--- config.mk ---
export PLATFORM = asap7
export DESIGN_NAME = can_bit_destuffer
export DESIGN_NICKNAME = d
export VERILOG_FILES = /design/src/rtl/can_pkg.sv /design/src/rtl/can_crc15_serial.sv /design/src/rtl/can_bit_destuffer.sv
export SDC_FILE = /design/constraint.sdc
export NUM_CORES = 1
export LEC_CHECK = 0
export ABC_CLOCK_PERIOD_IN_PS = 212
export BUFFER_PORTS_ARGS = -buffer_cell BUFx4_ASAP7_75t_R
export CAP_MARGIN = 20
export CORE_ASPECT_RATIO = 1.25
export CORE_MARGIN = 1.5
export CORE_UTILIZATION = 45
export CORNER = BC
export CTS_CLUSTER_SIZE = 8
export DETAILED_ROUTE_END_ITERATION = 12
export GPL_TIMING_DRIVEN = 0
export PLACE_DENSITY = 0.68
export SETUP_SLACK_MARGIN = 10.0
export SYNTH_ARGS = -nofsm -noshare
export SYNTH_HDL_FRONTEND = slang
export SYNTH_SLANG_ARGS = --single-unit
--- constraint.sdc ---
# times in ps, capacitances in fF
create_clock -name clock_i -period 212 [get_ports clock_i]
set_input_delay 21.2 -clock clock_i [delete_from_list [all_inputs] [get_ports clock_i]]
set_output_delay 21.2 -clock clock_i [all_outputs]
set_load 5 [all_outputs]
--- src/rtl/can_pkg.sv ---
// rtl/can_pkg.sv - shared FSM states, CAN frame field constants and the CRC-15 step function
package can_pkg;

  typedef enum logic [2:0] {
    WAIT_IDLE,
    IDLE,
    RECV,
    DELIM,
    REPORT
  } state_t;

  localparam int STUFF_BITS       = 66;
  localparam int CRC_COVERED_BITS = 51;
  localparam int CRC_BITS         = 15;
  localparam int ID_BITS          = 11;
  localparam int DATA_BITS        = 32;
  localparam int RUN_LIMIT        = 5;

  localparam logic [5:0]  CTRL_VALUE = 6'b000100;
  localparam logic [14:0] CRC_POLY   = 15'h4599;

  // One bit of the CAN CRC-15 shift register, MSB-first.
  function automatic logic [14:0] crc15_step(input logic [14:0] crc, input logic din);
    logic fb;
    fb = din ^ crc[14];
    crc15_step = {crc[13:0], 1'b0} ^ (fb ? CRC_POLY : 15'h0000);
  endfunction

endpackage

--- src/rtl/can_crc15_serial.sv ---
// rtl/can_crc15_serial.sv - serial CAN CRC-15 accumulator, used only when CAN_RX_CRC_CHECK_EN is defined
module can_crc15_serial
  import can_pkg::*;
(
  input  logic        clock_i,
  input  logic        reset_i,
  input  logic        clear_i,
  input  logic        enable_i,
  input  logic        bit_i,
  output logic [14:0] crc_o
);

  always_ff @(posedge clock_i) begin
    if (reset_i || clear_i) begin
      crc_o <= '0;
    end else if (enable_i) begin
      crc_o <= crc15_step(crc_o, bit_i);
    end
  end

endmodule

--- src/rtl/can_bit_destuffer.sv ---
// rtl/can_bit_destuffer.sv - CAN RX bit destuffer and frame field extractor
// Optional CRC-15 check is enabled by defining CAN_RX_CRC_CHECK_EN.
module can_bit_destuffer
  import can_pkg::*;
#(
  parameter int IDLE_BITS = 11
) (
  input  logic        clock_i,
  input  logic        reset_i,
  input  logic        sample_pulse_i,
  input  logic        serial_i,
  output logic [10:0] msg_id_o,
  output logic [31:0] data_o,
  output logic [14:0] crc_o,
  output logic        valid_o,
  output logic        stuff_err_o,
  output logic        form_err_o,
  output logic        crc_err_o,
  output logic        bus_idle_o
);

  localparam int IW = $clog2(IDLE_BITS + 1);

  state_t        state;
  logic [IW-1:0] idle_cnt;
  logic [6:0]    bit_cnt;
  logic [2:0]    run_len;
  logic          last_bit;
  logic [64:0]   shreg;

  logic [6:0]    bit_cnt_nxt;
  logic [2:0]    run_nxt;
  logic [10:0]   rx_id;
  logic          rx_rtr;
  logic [5:0]    rx_ctrl;
  logic [31:0]   rx_data;
  logic [14:0]   rx_crc;

  // Everything after SOF is shifted in; the fields sit at fixed offsets once bit 66 arrives.
  assign rx_id   = shreg[64:54];
  assign rx_rtr  = shreg[53];
  assign rx_ctrl = shreg[52:47];
  assign rx_data = shreg[46:15];
  assign rx_crc  = shreg[14:0];

  assign bit_cnt_nxt = bit_cnt + 7'd1;
  assign run_nxt     = (serial_i == last_bit) ? run_len + 3'd1 : 3'd1;

`ifdef CAN_RX_CRC_CHECK_EN
  logic        crc_enable;
  logic [14:0] crc_calc;

  always_comb begin
    crc_enable = 1'b0;
    if (sample_pulse_i) begin
      if (state == IDLE && !serial_i) begin
        crc_enable = 1'b1;
      end
      if (state == RECV && run_len != 3'(RUN_LIMIT) && bit_cnt < 7'(CRC_COVERED_BITS)) begin
        crc_enable = 1'b1;
      end
    end
  end

  can_crc15_serial u_crc (
    .clock_i (clock_i),
    .reset_i (reset_i),
    .clear_i (state == WAIT_IDLE),
    .enable_i(crc_enable),
    .bit_i   (serial_i),
    .crc_o   (crc_calc)
  );
`else
  assign crc_err_o = 1'b0;
`endif

  always_ff @(posedge clock_i) begin
    if (reset_i) begin
      state       <= WAIT_IDLE;
      idle_cnt    <= '0;
      bit_cnt     <= '0;
      run_len     <= '0;
      last_bit    <= 1'b0;
      shreg       <= '0;
      msg_id_o    <= '0;
      data_o      <= '0;
      crc_o       <= '0;
      valid_o     <= 1'b0;
      stuff_err_o <= 1'b0;
      form_err_o  <= 1'b0;
`ifdef CAN_RX_CRC_CHECK_EN
      crc_err_o   <= 1'b0;
`endif
      bus_idle_o  <= 1'b0;
    end else begin
      valid_o     <= 1'b0;
      stuff_err_o <= 1'b0;
      form_err_o  <= 1'b0;
`ifdef CAN_RX_CRC_CHECK_EN
      crc_err_o   <= 1'b0;
`endif
      if (state == REPORT) begin
        msg_id_o <= rx_id;
        data_o   <= rx_data;
        crc_o    <= rx_crc;
        valid_o  <= 1'b1;
        state    <= WAIT_IDLE;
      end else if (sample_pulse_i) begin
        case (state)
          WAIT_IDLE: begin
            if (!serial_i) begin
              idle_cnt <= '0;
            end else if (idle_cnt == IW'(IDLE_BITS - 1)) begin
              idle_cnt   <= '0;
              state      <= IDLE;
              bus_idle_o <= 1'b1;
            end else begin
              idle_cnt <= idle_cnt + 1'b1;
            end
          end
          IDLE: begin
            if (!serial_i) begin
              state      <= RECV;
              bus_idle_o <= 1'b0;
              bit_cnt    <= 7'd1;
              run_len    <= 3'd1;
              last_bit   <= 1'b0;
            end
          end
          RECV: begin
            if (run_len == 3'(RUN_LIMIT)) begin
              if (serial_i == last_bit) begin
                stuff_err_o <= 1'b1;
                state       <= WAIT_IDLE;
              end else begin
                run_len  <= 3'd1;
                last_bit <= serial_i;
                if (bit_cnt == 7'(STUFF_BITS)) begin
                  state <= DELIM;
                end
              end
            end else begin
              shreg    <= {shreg[63:0], serial_i};
              bit_cnt  <= bit_cnt_nxt;
              run_len  <= run_nxt;
              last_bit <= serial_i;
              // A run of five on the final CRC bit still owes a stuff bit before the delimiter.
              if (bit_cnt_nxt == 7'(STUFF_BITS) && run_nxt != 3'(RUN_LIMIT)) begin
                state <= DELIM;
              end
            end
          end
          DELIM: begin
            state <= WAIT_IDLE;
            if (!serial_i || rx_rtr || rx_ctrl != CTRL_VALUE) begin
              form_err_o <= 1'b1;
            end
`ifdef CAN_RX_CRC_CHECK_EN
            else if (crc_calc != rx_crc) begin
              crc_err_o <= 1'b1;
            end
`endif
            else begin
              state <= REPORT;
            end
          end
          default: state <= WAIT_IDLE;
        endcase
      end
    end
  end

endmodule

--- asap7_excerpts/config.mk ---
# Excerpt of asap7/config.mk
# A value set with ?= is a default, which the design's own settings replace.
export DONT_USE_CELLS          = *x1p*_ASAP7* *xp*_ASAP7*
export DONT_USE_CELLS          += SDF* ICG*
export MIN_ROUTING_LAYER       ?= M2
export MIN_CLK_ROUTING_LAYER   ?= M4
export MAX_ROUTING_LAYER       ?= M7
--- asap7_excerpts/tech.lef ---
# Excerpt of asap7/lef/asap7_tech_1x_201209.lef
LAYER M1
  TYPE ROUTING ;
  DIRECTION VERTICAL ;
  PITCH 0.036 ;
  WIDTH 0.018 ;
END M1
LAYER M2
  TYPE ROUTING ;
  DIRECTION HORIZONTAL ;
  WIDTH 0.018 ;
  PITCH 0.045 0.036 ;
END M2
LAYER M3
  TYPE ROUTING ;
  DIRECTION VERTICAL ;
  PITCH 0.036 ;
  WIDTH 0.018 ;
END M3
LAYER M4
  TYPE ROUTING ;
  DIRECTION HORIZONTAL ;
  PITCH 0.048 ;
  WIDTH 0.024 ;
END M4
LAYER M5
  TYPE ROUTING ;
  DIRECTION VERTICAL ;
  PITCH 0.048 ;
  WIDTH 0.024 ;
END M5
LAYER M6
  TYPE ROUTING ;
  DIRECTION HORIZONTAL ;
  PITCH 0.064 ;
  WIDTH 0.032 ;
END M6
LAYER M7
  TYPE ROUTING ;
  DIRECTION VERTICAL ;
  PITCH 0.064 ;
  WIDTH 0.032 ;
  TYPE ROUTING ;
  DIRECTION VERTICAL ;
END M7
# Excerpt of asap7/lef/asap7sc7p5t_28_R_1x_220121a.lef
SITE asap7sc7p5t
  CLASS CORE ;
  SIZE 0.054 BY 0.270 ;
END asap7sc7p5t
--- asap7_excerpts/setRC.tcl ---
# Excerpt of asap7/setRC.tcl
# kohm/um and fF/um, for estimates until the routed wires are extracted.
set_layer_rc -layer M2 -resistance 4.62311E-02 -capacitance 1.84542E-01
set_layer_rc -layer M3 -resistance 3.63251E-02 -capacitance 1.53955E-01
set_layer_rc -layer M4 -resistance 2.03083E-02 -capacitance 1.89434E-01
set_layer_rc -layer M5 -resistance 1.93005E-02 -capacitance 1.71593E-01
set_layer_rc -layer M6 -resistance 1.18619E-02 -capacitance 1.76146E-01
set_layer_rc -layer M7 -resistance 1.25311E-02 -capacitance 1.47030E-01
set_wire_rc -signal -resistance 3.23151E-02 -capacitance 1.73323E-01
set_wire_rc -clock -resistance 5.13971E-02 -capacitance 1.44549E-01
--- asap7_excerpts/cells.lib ---
/* An excerpt, not the whole library; the values are those that the flow read. Cells: for some kinds
   of gate, the type with the most instances after synthesis of the first run. Some cells of the
   worst setup path after synthesis of the first run are included. Delay tables are given for some
   arcs of that path, cut to the rows and columns near its slews and loads. Further tables are
   examples, with their first few index points only. All files have the units and conditions of the
   first. Everything else is left out. */
/* asap7/lib/NLDM/asap7sc7p5t_INVBUF_RVT_FF_nldm_220122.lib.gz */
library (asap7sc7p5t_INVBUF_RVT_FF_nldm_211120) {
  delay_model : table_lookup;
  capacitive_load_unit (1,ff);
  leakage_power_unit : "1pW";
  time_unit : "1ps";
  voltage_unit : "1V";
  nom_temperature : 0;
  nom_voltage : 0.77;
  operating_conditions (PVT_0P77V_0C) {
    process : 1;
    temperature : 0;
    voltage : 0.77;
  }
  lu_table_template (delay_template_7x7_x1) {
    variable_1 : input_net_transition;
    variable_2 : total_output_net_capacitance;
  }
  cell (BUFx2_ASAP7_75t_R) {
    area : 0.0729;
    pin (Y) {
      direction : output;
      function : "A";
      max_capacitance : 92.16;
      timing () {
        related_pin : "A";
        timing_sense : positive_unate;
        timing_type : combinational;
        cell_rise (delay_template_7x7_x1) {
          index_1 ("5, 10, 20, 40");
          index_2 ("2.88, 5.76, 11.52");
          values ( \
            "15.1458, 19.2469, 27.0069", \
            "16.6819, 20.7855, 28.5441", \
            "19.4002, 23.4934, 31.2509", \
            "23.184, 27.2907, 35.1222" \
          );
        }
      }
    }
    pin (A) {
      direction : input;
      capacitance : 0.577042;
    }
  }
  cell (INVx1_ASAP7_75t_R) {
    area : 0.04374;
    leakage_power () {
      value : 32.6162;
    }
    pin (Y) {
      direction : output;
      function : "!A";
      max_capacitance : 46.08;
    }
    pin (A) {
      direction : input;
      capacitance : 0.683716;
    }
  }
  cell (INVx2_ASAP7_75t_R) {
    area : 0.05832;
    pin (Y) {
      direction : output;
      function : "!A";
      max_capacitance : 92.16;
      timing () {
        related_pin : "A";
        timing_sense : negative_unate;
        timing_type : combinational;
        cell_rise (delay_template_7x7_x1) {
          index_1 ("20, 40");
          index_2 ("1.44, 2.88, 5.76, 11.52");
          values ( \
            "8.25895, 11.2629, 15.8389, 23.4689", \
            "10.978, 14.9511, 21.1601, 30.3434" \
          );
        }
      }
    }
    pin (A) {
      direction : input;
      capacitance : 1.32045;
    }
  }
}
/* asap7/lib/NLDM/asap7sc7p5t_OA_RVT_FF_nldm_211120.lib.gz */
library (asap7sc7p5t_OA_RVT_FF_nldm_211120) {
  lu_table_template (delay_template_7x7_x1) {
    variable_1 : input_net_transition;
    variable_2 : total_output_net_capacitance;
  }
  cell (OA211x2_ASAP7_75t_R) {
    area : 0.11664;
    leakage_power () {
      value : 109.87;
    }
    pin (Y) {
      direction : output;
      function : "(A1 * B * C) + (A2 * B * C)";
      max_capacitance : 92.16;
    }
    pin (A1) {
      direction : input;
      capacitance : 0.541166;
    }
    pin (A2) {
      direction : input;
      capacitance : 0.570419;
    }
    pin (B) {
      direction : input;
      capacitance : 0.437017;
    }
    pin (C) {
      direction : input;
      capacitance : 0.447261;
    }
  }
  cell (OA21x2_ASAP7_75t_R) {
    area : 0.10206;
    pin (Y) {
      direction : output;
      function : "(A1 * B) + (A2 * B)";
      max_capacitance : 92.16;
      timing () {
        related_pin : "A2";
        timing_sense : positive_unate;
        timing_type : combinational;
        cell_rise (delay_template_7x7_x1) {
          index_1 ("10, 20, 40");
          index_2 ("1.44, 2.88");
          values ( \
            "16.5926, 19.1316", \
            "19.3188, 21.8512", \
            "23.0486, 25.6471" \
          );
        }
      }
    }
    pin (A1) {
      direction : input;
      capacitance : 0.618357;
    }
    pin (A2) {
      direction : input;
      capacitance : 0.64849;
    }
    pin (B) {
      direction : input;
      capacitance : 0.636321;
    }
  }
}
/* asap7/lib/NLDM/asap7sc7p5t_SIMPLE_RVT_FF_nldm_211120.lib.gz */
library (asap7sc7p5t_SIMPLE_RVT_FF_nldm_250407) {
  cell (NAND2x1_ASAP7_75t_R) {
    area : 0.08748;
    cell_leakage_power : 73.0228;
    leakage_power () {
      value : 73.0228;
    }
    pin (Y) {
      direction : output;
      function : "(!A) + (!B)";
      max_capacitance : 46.08;
    }
    pin (A) {
      direction : input;
      capacitance : 1.07898;
    }
    pin (B) {
      direction : input;
      capacitance : 1.08055;
    }
  }
}
/* asap7/lib/NLDM/asap7sc7p5t_SEQ_RVT_FF_nldm_220123.lib */
library (asap7sc7p5t_SEQ_RVT_FF_nldm_220123) {
  lu_table_template (delay_template_7x7) {
    variable_1 : input_net_transition;
    variable_2 : total_output_net_capacitance;
  }
  power_lut_template (passive_power_template_7x1) {
    variable_1 : input_transition_time;
  }
  cell (DFFHQNx1_ASAP7_75t_R) {
    area : 0.2916;
    leakage_power () {
      value : 150.698;
    }
    pin (QN) {
      direction : output;
      function : "IQN";
      max_capacitance : 46.08;
      timing () {
        related_pin : "CLK";
        timing_sense : non_unate;
        timing_type : rising_edge;
        cell_fall (delay_template_7x7) {
          index_1 ("5, 10");
          index_2 ("2.88, 5.76");
          values ( \
            "41.5655, 50.4255", \
            "43.095, 51.954" \
          );
        }
      }
    }
    pin (CLK) {
      direction : input;
      capacitance : 0.52201;
      internal_power () {
        when : "(!D * !QN)";
        fall_power (passive_power_template_7x1) {
          index_1 ("5, 10");
          values ( \
            "0.729938, 0.724046" \
          );
        }
      }
    }
    pin (D) {
      direction : input;
      capacitance : 0.62135;
    }
    ff (IQN,IQNN) {
      clocked_on : "CLK";
      next_state : "!D";
    }
  }
}
== Word-level counts from Yosys, hierarchy flattened ==
Cells that the tools add are included.

* Bits in registers: 145
* Latch bits: 0
* Memory bits (writable): 0
* Bits in read-only memories: 0
* Bits of input ports: 4
* Output and inout port bits: 63
* Word-level logic and storage cells: 84
* Memories kept: 0

* $add $sub $neg: 3
* Multiply operators: 0
* Divide/modulo/power cells: 0
* $lt $le $gt $ge: 0
* Equal/unequal tests: 18
* Shifts and indexed selects: 0
* Mux-type cells: 29
* Bitwise gates (word level): 5
* Reduce and logical (&&, ||, !) cells: 16

{| class="wikitable"
|+ Operators with widths
! kind !! number
|-
| 2-to-1 mux 3 bit || 12
|-
| == test 7 bit (second input constant) || 2
|-
| 2-to-1 mux 7 bit || 2
|-
| one-hot mux 7 bit (2 select lines) || 1
|-
| one-hot mux 3 bit (4 select lines) || 1
|-
| AND reduction 6 bit || 2
|-
| AND reduction 5 bit || 2
|-
| inequality test 3 bit (second input constant) || 3
|-
| 2-to-1 mux 1 bit || 8
|-
| 2-to-1 mux 4 bit || 2
|-
| inequality test 2 bit (second input constant) || 4
|-
| adder 7 x 1 -> 7 bit (second input constant) || 1
|-
| == test 3 x 2 -> 1 bit (second input constant) || 2
|-
| == test 3 bit (second input constant) || 2
|-
| inequality test 6 x 3 -> 1 bit (second input constant) || 1
|-
| one-hot mux 3 bit (2 select lines) || 1
|-
| NOT 1 bit || 5
|-
| OR reduction 5 bit || 1
|-
| adder 4 x 1 -> 4 bit (second input constant) || 1
|-
| == test 4 bit (second input constant) || 1
|-
| inequality test 4 bit (second input constant) || 1
|-
| one-hot mux 1 bit (2 select lines) || 2
|-
| AND reduction 4 bit || 1
|-
| nonzero test 2 bit || 2
|-
| 10 further kinds || 11
|}

== Depth between registers and ports, before layout ==
Gate-level depths: netlist of the first run.

* Depth after elaboration: 7
* Mapped depth: 8
* Mapped depth without buffers: 6

== Worst setup path after synthesis of the first run ==
OpenSTA, ideal clock, no wires.

* Path kind: register -> register
* From: reg state[1]
* To: reg run_len[1]
* Setup time: 15.1 ps
* Data arrival time: 208.1 ps
* Path slack: -11.1 ps
* Stages on the path, launching flop included: 8
* Period minus slack after synthesis: 223.1 ps
* Path through: DFFHQNx1 INVx2 AND3x1 AND4x1 BUFx2 BUFx2 AND4x1 OA21x2

* Word-level cells in the longest chain between the ends: 3
* Elaborated cells on any way between the ends: 9
* Those cells by class: 5 x eq/ne; 1 x mux; 1 x bitwise; 2 x reduce/logical

{| class="wikitable"
|+ RTL lines
! item !! RTL line !! source
|-
| from (decl) || can_bit_destuffer.sv:24 || <nowiki>state_t state;</nowiki>
|-
| from (signal assigned) || can_bit_destuffer.sv:79 || <nowiki>state <= WAIT_IDLE;</nowiki>
|-
| from (signal assigned) || can_bit_destuffer.sv:107 || <nowiki>state <= WAIT_IDLE;</nowiki>
|-
| from (signal assigned) || can_bit_destuffer.sv:115 || <nowiki>state <= IDLE;</nowiki>
|-
| == test 3 x 2 -> 1 bit, or another cell as far along || can_bit_destuffer.sv:109 || <nowiki>case (state)</nowiki>
|-
| inequality test 3 bit (no line), or another cell as far along || n/a ||
|-
| AND reduction 5 bit (no line) || n/a ||
|-
| to (signal assigned) || can_bit_destuffer.sv:145 || <nowiki>run_len <= run_nxt;</nowiki>
|-
| to (decl) || can_bit_destuffer.sv:27 || <nowiki>logic [2:0] run_len;</nowiki>
|}

Several ways; a longest one is shown, not always the timed one.
A chain may end at the register's enable or synchronous reset.

== Worst setup path in the final report of the first run ==
* From: reg bit_cnt[0]
* To: reg state[2]

* Word-level cells in the longest chain between the ends: 5
* Elaborated cells on any way between the ends: 7
* Those cells by class: 1 x add/sub; 4 x eq/ne; 2 x reduce/logical

{| class="wikitable"
|+ RTL lines
! item !! RTL line !! source
|-
| from (decl) || can_bit_destuffer.sv:26 || <nowiki>logic [6:0] bit_cnt;</nowiki>
|-
| from (signal assigned) || can_bit_destuffer.sv:144 || <nowiki>bit_cnt <= bit_cnt_nxt;</nowiki>
|-
| adder 7 x 1 -> 7 bit || can_bit_destuffer.sv:46 || <nowiki>assign bit_cnt_nxt = bit_cnt + 7'd1;</nowiki>
|-
| == test 7 bit || can_bit_destuffer.sv:148 || <nowiki>if (bit_cnt_nxt == 7'(STUFF_BITS) && run_nxt != 3'(RUN_LIMIT)) begin</nowiki>
|-
| logical AND 1 bit || can_bit_destuffer.sv:148 ||
|-
| inequality test 3 bit (no line) || n/a ||
|-
| AND reduction 6 bit (no line) * || n/a ||
|-
| to (signal assigned) || can_bit_destuffer.sv:149 || <nowiki>state <= DELIM;</nowiki>
|-
| to (signal assigned) || can_bit_destuffer.sv:154 || <nowiki>state <= WAIT_IDLE;</nowiki>
|-
| to (signal assigned) || can_bit_destuffer.sv:164 || <nowiki>state <= REPORT;</nowiki>
|}

Every way passes the cells marked *; elsewhere a longest branch is shown, timed or not.

== Cells and area after synthesis of the first run, for the excerpt's cell types ==
{| class="wikitable"
|+ Cells by type
! cell type !! number !! area (sq um)
|-
| DFFHQNx1 || 145 || 42.282
|-
| NAND2x1 || 133 || 11.635
|-
| OA211x2 || 129 || 15.047
|-
| INVx1 || 113 || 4.943
|-
| BUFx2 || 48 || 3.499
|-
| OA21x2 || 4 || 0.408
|-
| INVx2 || 1 || 0.058
|-
| types not in the excerpt (24) || 97 || 10.016
|-
| all cells || 670 || 87.888
|}

== Cell delays on the worst setup path before layout of the first run ==
OpenSTA, ideal clock, no wires.

* Path kind: register -> register
* Clock arrival at the launching flip-flop: 0.0 ps

{| class="wikitable"
|+ Arcs
! cell type !! arc !! edge in and out !! slew at the input (ps) !! fanout !! load (fF) !! cell delay (ps)
|-
| DFFHQNx1 || CLK -> QN || rise -> fall || 0.0 || 7 || 5.75 || 48.9
|-
| INVx2 || A -> Y || fall -> rise || 38.2 || 7 || 5.18 || 19.4
|-
| AND3x1 || B -> Y || rise -> rise || 24.1 || 6 || 4.02 || 30.4
|-
| AND4x1 || B -> Y || rise -> rise || 28.1 || 1 || 0.58 || 23.9
|-
| BUFx2 || A -> Y || rise -> rise || 9.8 || 8 || 4.65 || 19.2
|-
| BUFx2 || A -> Y || rise -> rise || 16.8 || 10 || 8.95 || 26.9
|-
| AND4x1 || C -> Y || rise -> rise || 29.4 || 1 || 0.65 || 24.2
|-
| OA21x2 || A2 -> Y || rise -> rise || 10.3 || 1 || 0.62 || 15.2
|}

* Data arrival time: 208.1 ps
* Required time: 196.9 ps
* Path slack: -11.1 ps

==> results of run 1 <==
[timing repair]
action | CTS | global route
hold buffers | 6 | 0
hold endpoints to repair | 10 | 0
setup endpoints to repair | 99 | 66
gates resized for setup | 9 | 16
setup buffers | 12 | 14
pin swaps | 2 | 5
[layer usage]
layer | global-route usage | vias up | wire length (um)
M1 | - | 2450 | -
M2 | 0.152 | 3280 | 650
M3 | 0.155 | 274 | 876
M4 | 0.0211 | 55 | 102
M5 | 0.0208 | 0 | 44
M6 | 0 | 0 | 0
M7 | 0 | - | 0
[logic make-up after synthesis]
| kind of cell | after synthesis | share of synthesized area |
|---|---|---|
| other cells | 1 | 0.000498 |
| compound gates | 160 | 0.208 |
| flops | 145 | 0.481 |
| simple gates | 193 | 0.199 |
| xor+xnor | 5 | 0.00912 |
| buf+inv | 166 | 0.102 |
[through the flow]
stage / area (um2) / util
finish: 108 / 0.564
floorplan: 88.4 / -
detailed placement: 98.2 / 0.511
global route: 108 / 0.564
CTS: 106 / 0.554
global placement: 98.2 / 0.511
[cell usage after synthesis, drive strengths merged, types with 5 or more instances]
master / n
OA211: 129
AND2: 8
NAND2: 133
AND3: 9
OR3: 12
AND4: 7
INV: 114
AO21: 15
OR4: 8
AOI21: 7
BUF: 52
AND5: 5
DFFHQN: 145
[power breakdown]
group	leakage, nW	total [mW]	internal [mW]	switching (mW)
clock network	5.85	1.20	0.765	0.435
logic	52.8	0.157	0.0773	0.0799
registers	24.0	1.10	1.07	0.0222
[final timing paths]
| kind | cells past startpoint | end |
|---|---|---|
| hold reg to reg | 2 | data_o[3]$_SDFFE_PP0P_ |
| setup / recovery | 8 | state[2]$_SDFFE_PP0P_ |
| hold / removal | 4 | bit_cnt[1]$_SDFFE_PP0P_ |
| setup reg to reg | 8 | state[2]$_SDFFE_PP0P_ |
[tightest hold or removal path: stages]
cell     delay [ps]
BUFx2            10
BUFx2            14
BUFx2            22
AOI21x1           8
[registers in the layout (all words and copies together), names as in the netlist]
| signal | count |
|---|---|
| shreg | 65 |
| data_o | 32 |
| crc_o | 15 |
| msg_id_o | 11 |
| bit_cnt | 7 |
| idle_cnt | 4 |
| run_len | 3 |
| state | 3 |
| bus_idle_o | 1 |
| form_err_o | 1 |
| last_bit | 1 |
| stuff_err_o | 1 |
| valid_o | 1 |
[layout make-up]
type	instances	area, um2	share of cell area
sequential	145	42.3	0.391
multi-input combinational	358	36.9	0.341
timing repair buffer	95	9.26	0.0855
clock buffer	25	5.57	0.0515
inverter	114	5.10	0.0471
buffer	52	4.87	0.0450
tap	114	3.32	0.0307
clock inverter	7	0.816	0.00754
tie	1	0.0437	0.000404
==> parameters.txt, run 1 <==
Parameter                              Value

Global routing
  Global-route wire length before repair ... 2740 um
  Gr usage total ... 0.0719
  Pin count of the biggest net entering global routing ... 17
  Number of global-route vias before repair ... 5760
  Sum of overflow across all layers after global routing ... 0

Die
  Boundary Pins ... 67
  Number of cell rows ... 57
  Die height ... 18.6 um
  Initial standard-cell utilization of the core ... 0.458
  Core Box Area ... 192 um2
  Horiz. Die Dim ... 15.5 um
  Die area ... 289 um2

Synthesis
  Cell types with the largest area share after synthesis ... DFFHQNx1 (48%), OA211x2 (17%), NAND2x1 (13%), INVx1 (5.6%), BUFx2 (4.0%)
  Flops & latches, synth ... 145
  Share of synthesized area occupied by flip-flops and latches ... 0.481
  Mean instance size in the synthesized netlist ... 0.131 um2
  Proportion of synthesized flip-flops having asynchronous set or reset ... 0
  Post-synthesis cell area ... 87.9 um2
  Post-synth top area share ... 0.481
  Cell count after synthesis ... 670
  Dominant register cell in the synthesized netlist ... DFFHQNx1
  Cell accounting for the most synthesized area ... DFFHQNx1
  Count of unique library cells instantiated by Yosys ... 31
  Post-Synthesis Net Count ... 674
  Yosys synthesis warning count ... 1

Final layout
  Leading cell types in the layout, fill and taps excluded ... DFFHQNx1 (143), NAND2x1 (132), OA211x2 (129)
  Area added between synthesis and finish ... 23.2%
  Total of fill cells in the finished design ... 978
  Total number of nets in the final design ... 788
  Most common cell after layout, fill and taps aside ... DFFHQNx1
  Proportion of layout cells with a drive suffix above 1 ... 0.429
  Filler-free cell count of the finished design ... 911
  Number of inserted diodes ... 0

Setup path
  Largest stage delay, worst path ... 38 ps
  Critical path arrival ... 267 ps
  Worst Path Required ... 265 ps
  Crit-path slowest cell ... DFFHQNx1
  Largest delay share family, worst path ... simple AND/OR/NAND/NOR gates
  Setup slack of the most critical reg-to-reg path ... -1 ps
  Library cell appearing most often on the critical path ... BUFx6f
  Cell-by-cell trace of the critical path ... BUFx6f > OR5x2 > OAI21x1 > AND4x1 > OA211x2 > BUFx6f > AND5x2 > OA21x2
  Largest driver fanout on the critical path ... 6
  Worst Setup End Kind ... register
  CP Class ... register to register
  Worst flop-to-flop path startpoint ... bit_cnt[0]$_SDFFE_PP0P_
  Startpoint of the worst setup timing path ... bit_cnt[0]$_SDFFE_PP0P_
  Critical path buffers and inverters ... 2
  Nature of the critical path startpoint ... register

Placed design
  GPL Wtd Cong ... 0.526
  Number of port buffers ... 63
  Inst Count DP ... 847
  Post-placement worst setup slack ... -11.9 ps
  Placed wire-length estimate ... 1200 um

Job
  Number of violations of the max-capacitance limit ... 0

Timing
  Endpoints failing setup ... 2
  Worst hold slack ... 4.17 ps
  Final max-slew violation count ... 0
  Worst Setup Slack, final ... -1.20 ps
  Unrepaired setup endpoints after global routing ... true
  Hold Fails Final Rpt ... 0
  Post-route clock skew ... 4.17 ps
  Summed negative setup slack over all endpoints ... -2.24 ps
  Final critical path time including I/O delays and setup ... 213 ps
  Slew at the pin closest to its max-slew limit ... 58.0 ps
  Tcrit/Tclk final ... 1.01
  F_max ... 4.69 GHz
  Max-slew headroom at the worst pin ... 0.819

Pwr
  Leakage power total ... 82.7 nW
  Power consumption ... 2.45 mW
  Worst supply voltage drop on vdd ... 8.14 mV
  Power density over cell area ... 22700 mW/mm2

Run status
  Run status ... complete, but fails checks
  Violated checks ... negative setup slack

Drt
  Routed Antenna Nets ... 0
  Drt drc ... 0
  Per-cell via count in the routed design ... 6.65
  Final routed wire length divided by cell count ... 1.84 um
  Final Routed Wirelength ... 1670 um
  Drt first-iter violations ... 144
  1st-pass router iterations ... 3
  Vias ... 6059

CTS
  # clock sinks ... 145
  Clock tree from TritonCTS ... built
  TritonCTS Buffers ... 17
  Clock latency of the later-clocked register in the worst-skew pair ... 62 ps
  H-tree levels ... 4
  Root buffer cell ... BUFx4
  Clock slew seen by the registers of the worst setup and hold paths ... 12 ps
  Clock Tree Buf Depth ... 2

Min path
  Hold crit path type ... input port to register
  Start point of the worst min-delay path ... reset_i
(Power assumes the default switching activity.)
==> run 2, diff against run 1 <==
--- a/config.mk
+++ b/config.mk
@@ -8,14 +8,16 @@
 export ABC_CLOCK_PERIOD_IN_PS = 212
 export BUFFER_PORTS_ARGS = -buffer_cell BUFx4_ASAP7_75t_R
 export CAP_MARGIN = 20
+export CELL_PAD_IN_SITES_DETAIL_PLACEMENT = 2
+export CELL_PAD_IN_SITES_GLOBAL_PLACEMENT = 2
 export CORE_ASPECT_RATIO = 1.25
 export CORE_MARGIN = 1.5
-export CORE_UTILIZATION = 45
+export CORE_UTILIZATION = 35
 export CORNER = BC
 export CTS_CLUSTER_SIZE = 8
 export DETAILED_ROUTE_END_ITERATION = 12
 export GPL_TIMING_DRIVEN = 0
-export PLACE_DENSITY = 0.68
+export PLACE_DENSITY_LB_ADDON = 0.1
 export SETUP_SLACK_MARGIN = 10.0
 export SYNTH_ARGS = -nofsm -noshare
 export SYNTH_HDL_FRONTEND = slang
==> parameters.txt, run 2 (same netlist as run 1, synthesis figures left out) <==
Parameter                              Value

Run status
  Run status ... complete, but fails checks
  Violated checks ... negative setup slack

Timing
  Tcrit/Tclk final ... 1.01 (+0.00375)
  Max-slew headroom at the worst pin ... 0.823 (+0.00425)
  Final max-slew violation count ... 0 (unchanged)
  Hold Fails Final Rpt ... 0 (unchanged)
  Final critical path time including I/O delays and setup ... 214 ps (+0.795 ps)
  Worst Setup Slack, final ... -2.00 ps (-0.795 ps)
  Post-route clock skew ... 5.91 ps (+1.73 ps)
  Endpoints failing setup ... 2 (unchanged)
  F_max ... 4.67 GHz (-0.37%)
  Slew at the pin closest to its max-slew limit ... 56.6 ps (-1.36 ps)
  Unrepaired setup endpoints after global routing ... true

Placed design
  GPL Wtd Cong ... 0.511 (-2.7%)
  Inst Count DP ... 863 (+1.9%)
  Number of port buffers ... 63 (unchanged)
  Placed wire-length estimate ... 1410 um (+18%)
  Placed cell areas ... 98.6 um2 (+0.48%)

Global routing
  Global-route wire length before repair ... 3130 um (+14%)
  Pin count of the biggest net entering global routing ... 17 (unchanged)
  Number of global-route vias before repair ... 6129 (+6.4%)
  Gr usage total ... 0.0677 (-0.00412)
  Sum of overflow across all layers after global routing ... 0 (unchanged)

Final layout
  Biggest regs ... shreg (65), data_o (32), crc_o (15)
  Number of flip-flops in the largest register ... 65 (unchanged)
  Most common cell after layout, fill and taps aside ... DFFHQNx1
  Leading cell types in the layout, fill and taps excluded ... DFFHQNx1 (141), OA211x2 (129), NAND2x1 (122)
  Final instance area ... 110 um2 (+2.0%)
  Area added between synthesis and finish ... 25.6%
  Filler-free cell count of the finished design ... 927 (+1.8%)
  Total of fill cells in the finished design ... 1516 (+55%)
  Proportion of layout cells with a drive suffix above 1 ... 0.447 (+0.0176)
  Register name with the most flops ... shreg
  Total number of nets in the final design ... 788 (unchanged)
  Number of inserted diodes ... 0 (unchanged)

Drt
  Drt drc ... 0 (unchanged)
  Final Routed Wirelength ... 1990 um (+19%)
  1st-pass router iterations ... 3 (unchanged)
  Drt first-iter violations ... 156 (+8.3%)
  Routed Antenna Nets ... 0 (unchanged)
  Vias ... 6022 (-0.61%)
  Final routed wire length divided by cell count ... 2.15 um (+17%)
  Per-cell via count in the routed design ... 6.50 (-2.3%)

Min path
  Worst hold stages ... 4 (unchanged)
  Start point of the worst min-delay path ... reset_i
  Endpoint of the worst hold path ... run_len[2]$_SDFFE_PP0P_
  Hold crit path type ... input port to register

Setup path
  Nature of the critical path startpoint ... register
  Endpoint of the worst-slack reg-to-reg timing path ... state[1]$_SDFFE_PP0P_
  Worst flop-to-flop path startpoint ... bit_cnt[1]$_SDFFE_PP0P_
  Setup slack of the most critical reg-to-reg path ... -2 ps (about the same)
  Worst Setup End Kind ... register
  Length in cells of the worst reg-to-reg path ... 7 (-1)
  Worst Path Required ... 265 ps (about the same)
  CP Class ... register to register
  Critical path arrival ... 267 ps (about the same)
  Largest driver fanout on the critical path ... 6 (unchanged)

CTS
  Clock slew seen by the registers of the worst setup and hold paths ... 12 ps (about the same)
  H-tree levels ... 4 (unchanged)
  Clock Tree Buf Depth ... 2 (unchanged)
  TritonCTS Buffers ... 17 (unchanged)
  # clock sinks ... 145 (unchanged)
  Clock tree from TritonCTS ... built
  Clock latency of the later-clocked register in the worst-skew pair ... 64 ps (+2 ps)
  Root buffer cell ... BUFx4

Pwr
  Worst supply voltage drop on vdd ... 5.61 mV (-31%)
  Leakage power total ... 86.4 nW (+4.5%)
  Power consumption ... 2.41 mW (-1.7%)
  Power density over cell area ... 21900 mW/mm2 (-3.6%)

Die
  Core Box Area ... 248 um2 (+29%)
  Die area ... 356 um2 (+23%)
  Horiz. Die Dim ... 17.2 um (+11%)
  Initial standard-cell utilization of the core ... 0.354 (-0.104)
  Die height ... 20.7 um (+11%)
  Boundary Pins ... 67 (unchanged)
  Number of cell rows ... 65 (+14%)

Job
  Number of violations of the max-capacitance limit ... 0 (unchanged)
run 2: cell count changes in the layout (fill, tap and decap cells not counted), sizes merged:
cell | before | now
BUF | 172 | 174
CKINVDC | 1 | 0
INV | 120 | 119
run 2: layer usage:
metal / vias to the layer above / global-route usage / wire, um
M1: 2450 / - / -
M2: 3335 / 0.136 / 796
M3: 179 / 0.153 / 1080
M4: 58 / 0.0189 / 71
M5: 0 / 0.0177 / 44
M6: 0 / 0 / 0
M7: - / 0 / 0
run 2: layout make-up:
class,instances,area [um2],area share
flip-flops and latches,145,42.3,0.384
multi-input cells,358,37.6,0.340
repair buffers,95,9.96,0.0902
plain buffers,52,5.79,0.0524
clock buffers,27,5.44,0.0493
inverters,114,5.10,0.0462
well taps,130,3.79,0.0343
clock inverters,5,0.365,0.00330
tie cells,1,0.0437,0.000396
run 2: power breakdown:
part | internal [mW] | total, mW | leakage, nW | switching, mW
sequential | 1.07 | 1.10 | 24.1 | 0.0229
clock | 0.723 | 1.14 | 5.40 | 0.418
combinational | 0.0871 | 0.173 | 56.9 | 0.0860
total | 1.88 | 2.41 | 86.4 | 0.527
run 2: worst max-delay path: stages, from the launching register on:
cell,delay (ps)
DFFHQNx2,48
OR5x2,44
OR3x1,23
AND4x1,12
OA211x2,23
BUFx6f,15
OA211x2,28
NOR3x1,10
run 2: metrics by stage:
step                setup slack, ps  setup TNS (ps)  hold slack [ps]  utilization
detailed placement            -13.1            -639             43.1        0.397
global route                  -6.88           -24.9             4.04        0.445
CTS                           -7.22           -16.1             4.42        0.431
finish                        -2.00           -2.61             5.03        0.445
floorplan                     -5.13           -6.29             24.9            -
global placement              -13.1            -508             43.2        0.397
run 2: how the worst max path moves through the flow:
stage | from | end | slack [ps] | depth (start not counted)
after floorplan | bit_cnt[0]$_SDFFE_PP0P_ | state[2]$_SDFFE_PP0P_ | -5 | 8
after global placement | bit_cnt[0]$_SDFFE_PP0P_ | state[2]$_SDFFE_PP0P_ | -13 | 8
after detailed placement | state[1]$_SDFFE_PP0P_ | run_len[1]$_SDFFE_PP0P_ | -13 | 7
after CTS | bit_cnt[0]$_SDFFE_PP0P_ | state[1]$_SDFFE_PP0P_ | -7 | 8
after global routing | bit_cnt[2]$_SDFFE_PP0P_ | state[2]$_SDFFE_PP0P_ | -7 | 8
final | bit_cnt[1]$_SDFFE_PP0P_ | state[1]$_SDFFE_PP0P_ | -2 | 7
run 2: repair_timing:
item,4_1_cts,5_1_grt
pin swaps,7,26
hold buffers,6,0
endpoints found under the setup margin,101,105
hold endpoints to repair,10,0
gates resized for setup,18,67
setup buffers,16,6
cloned,1,3
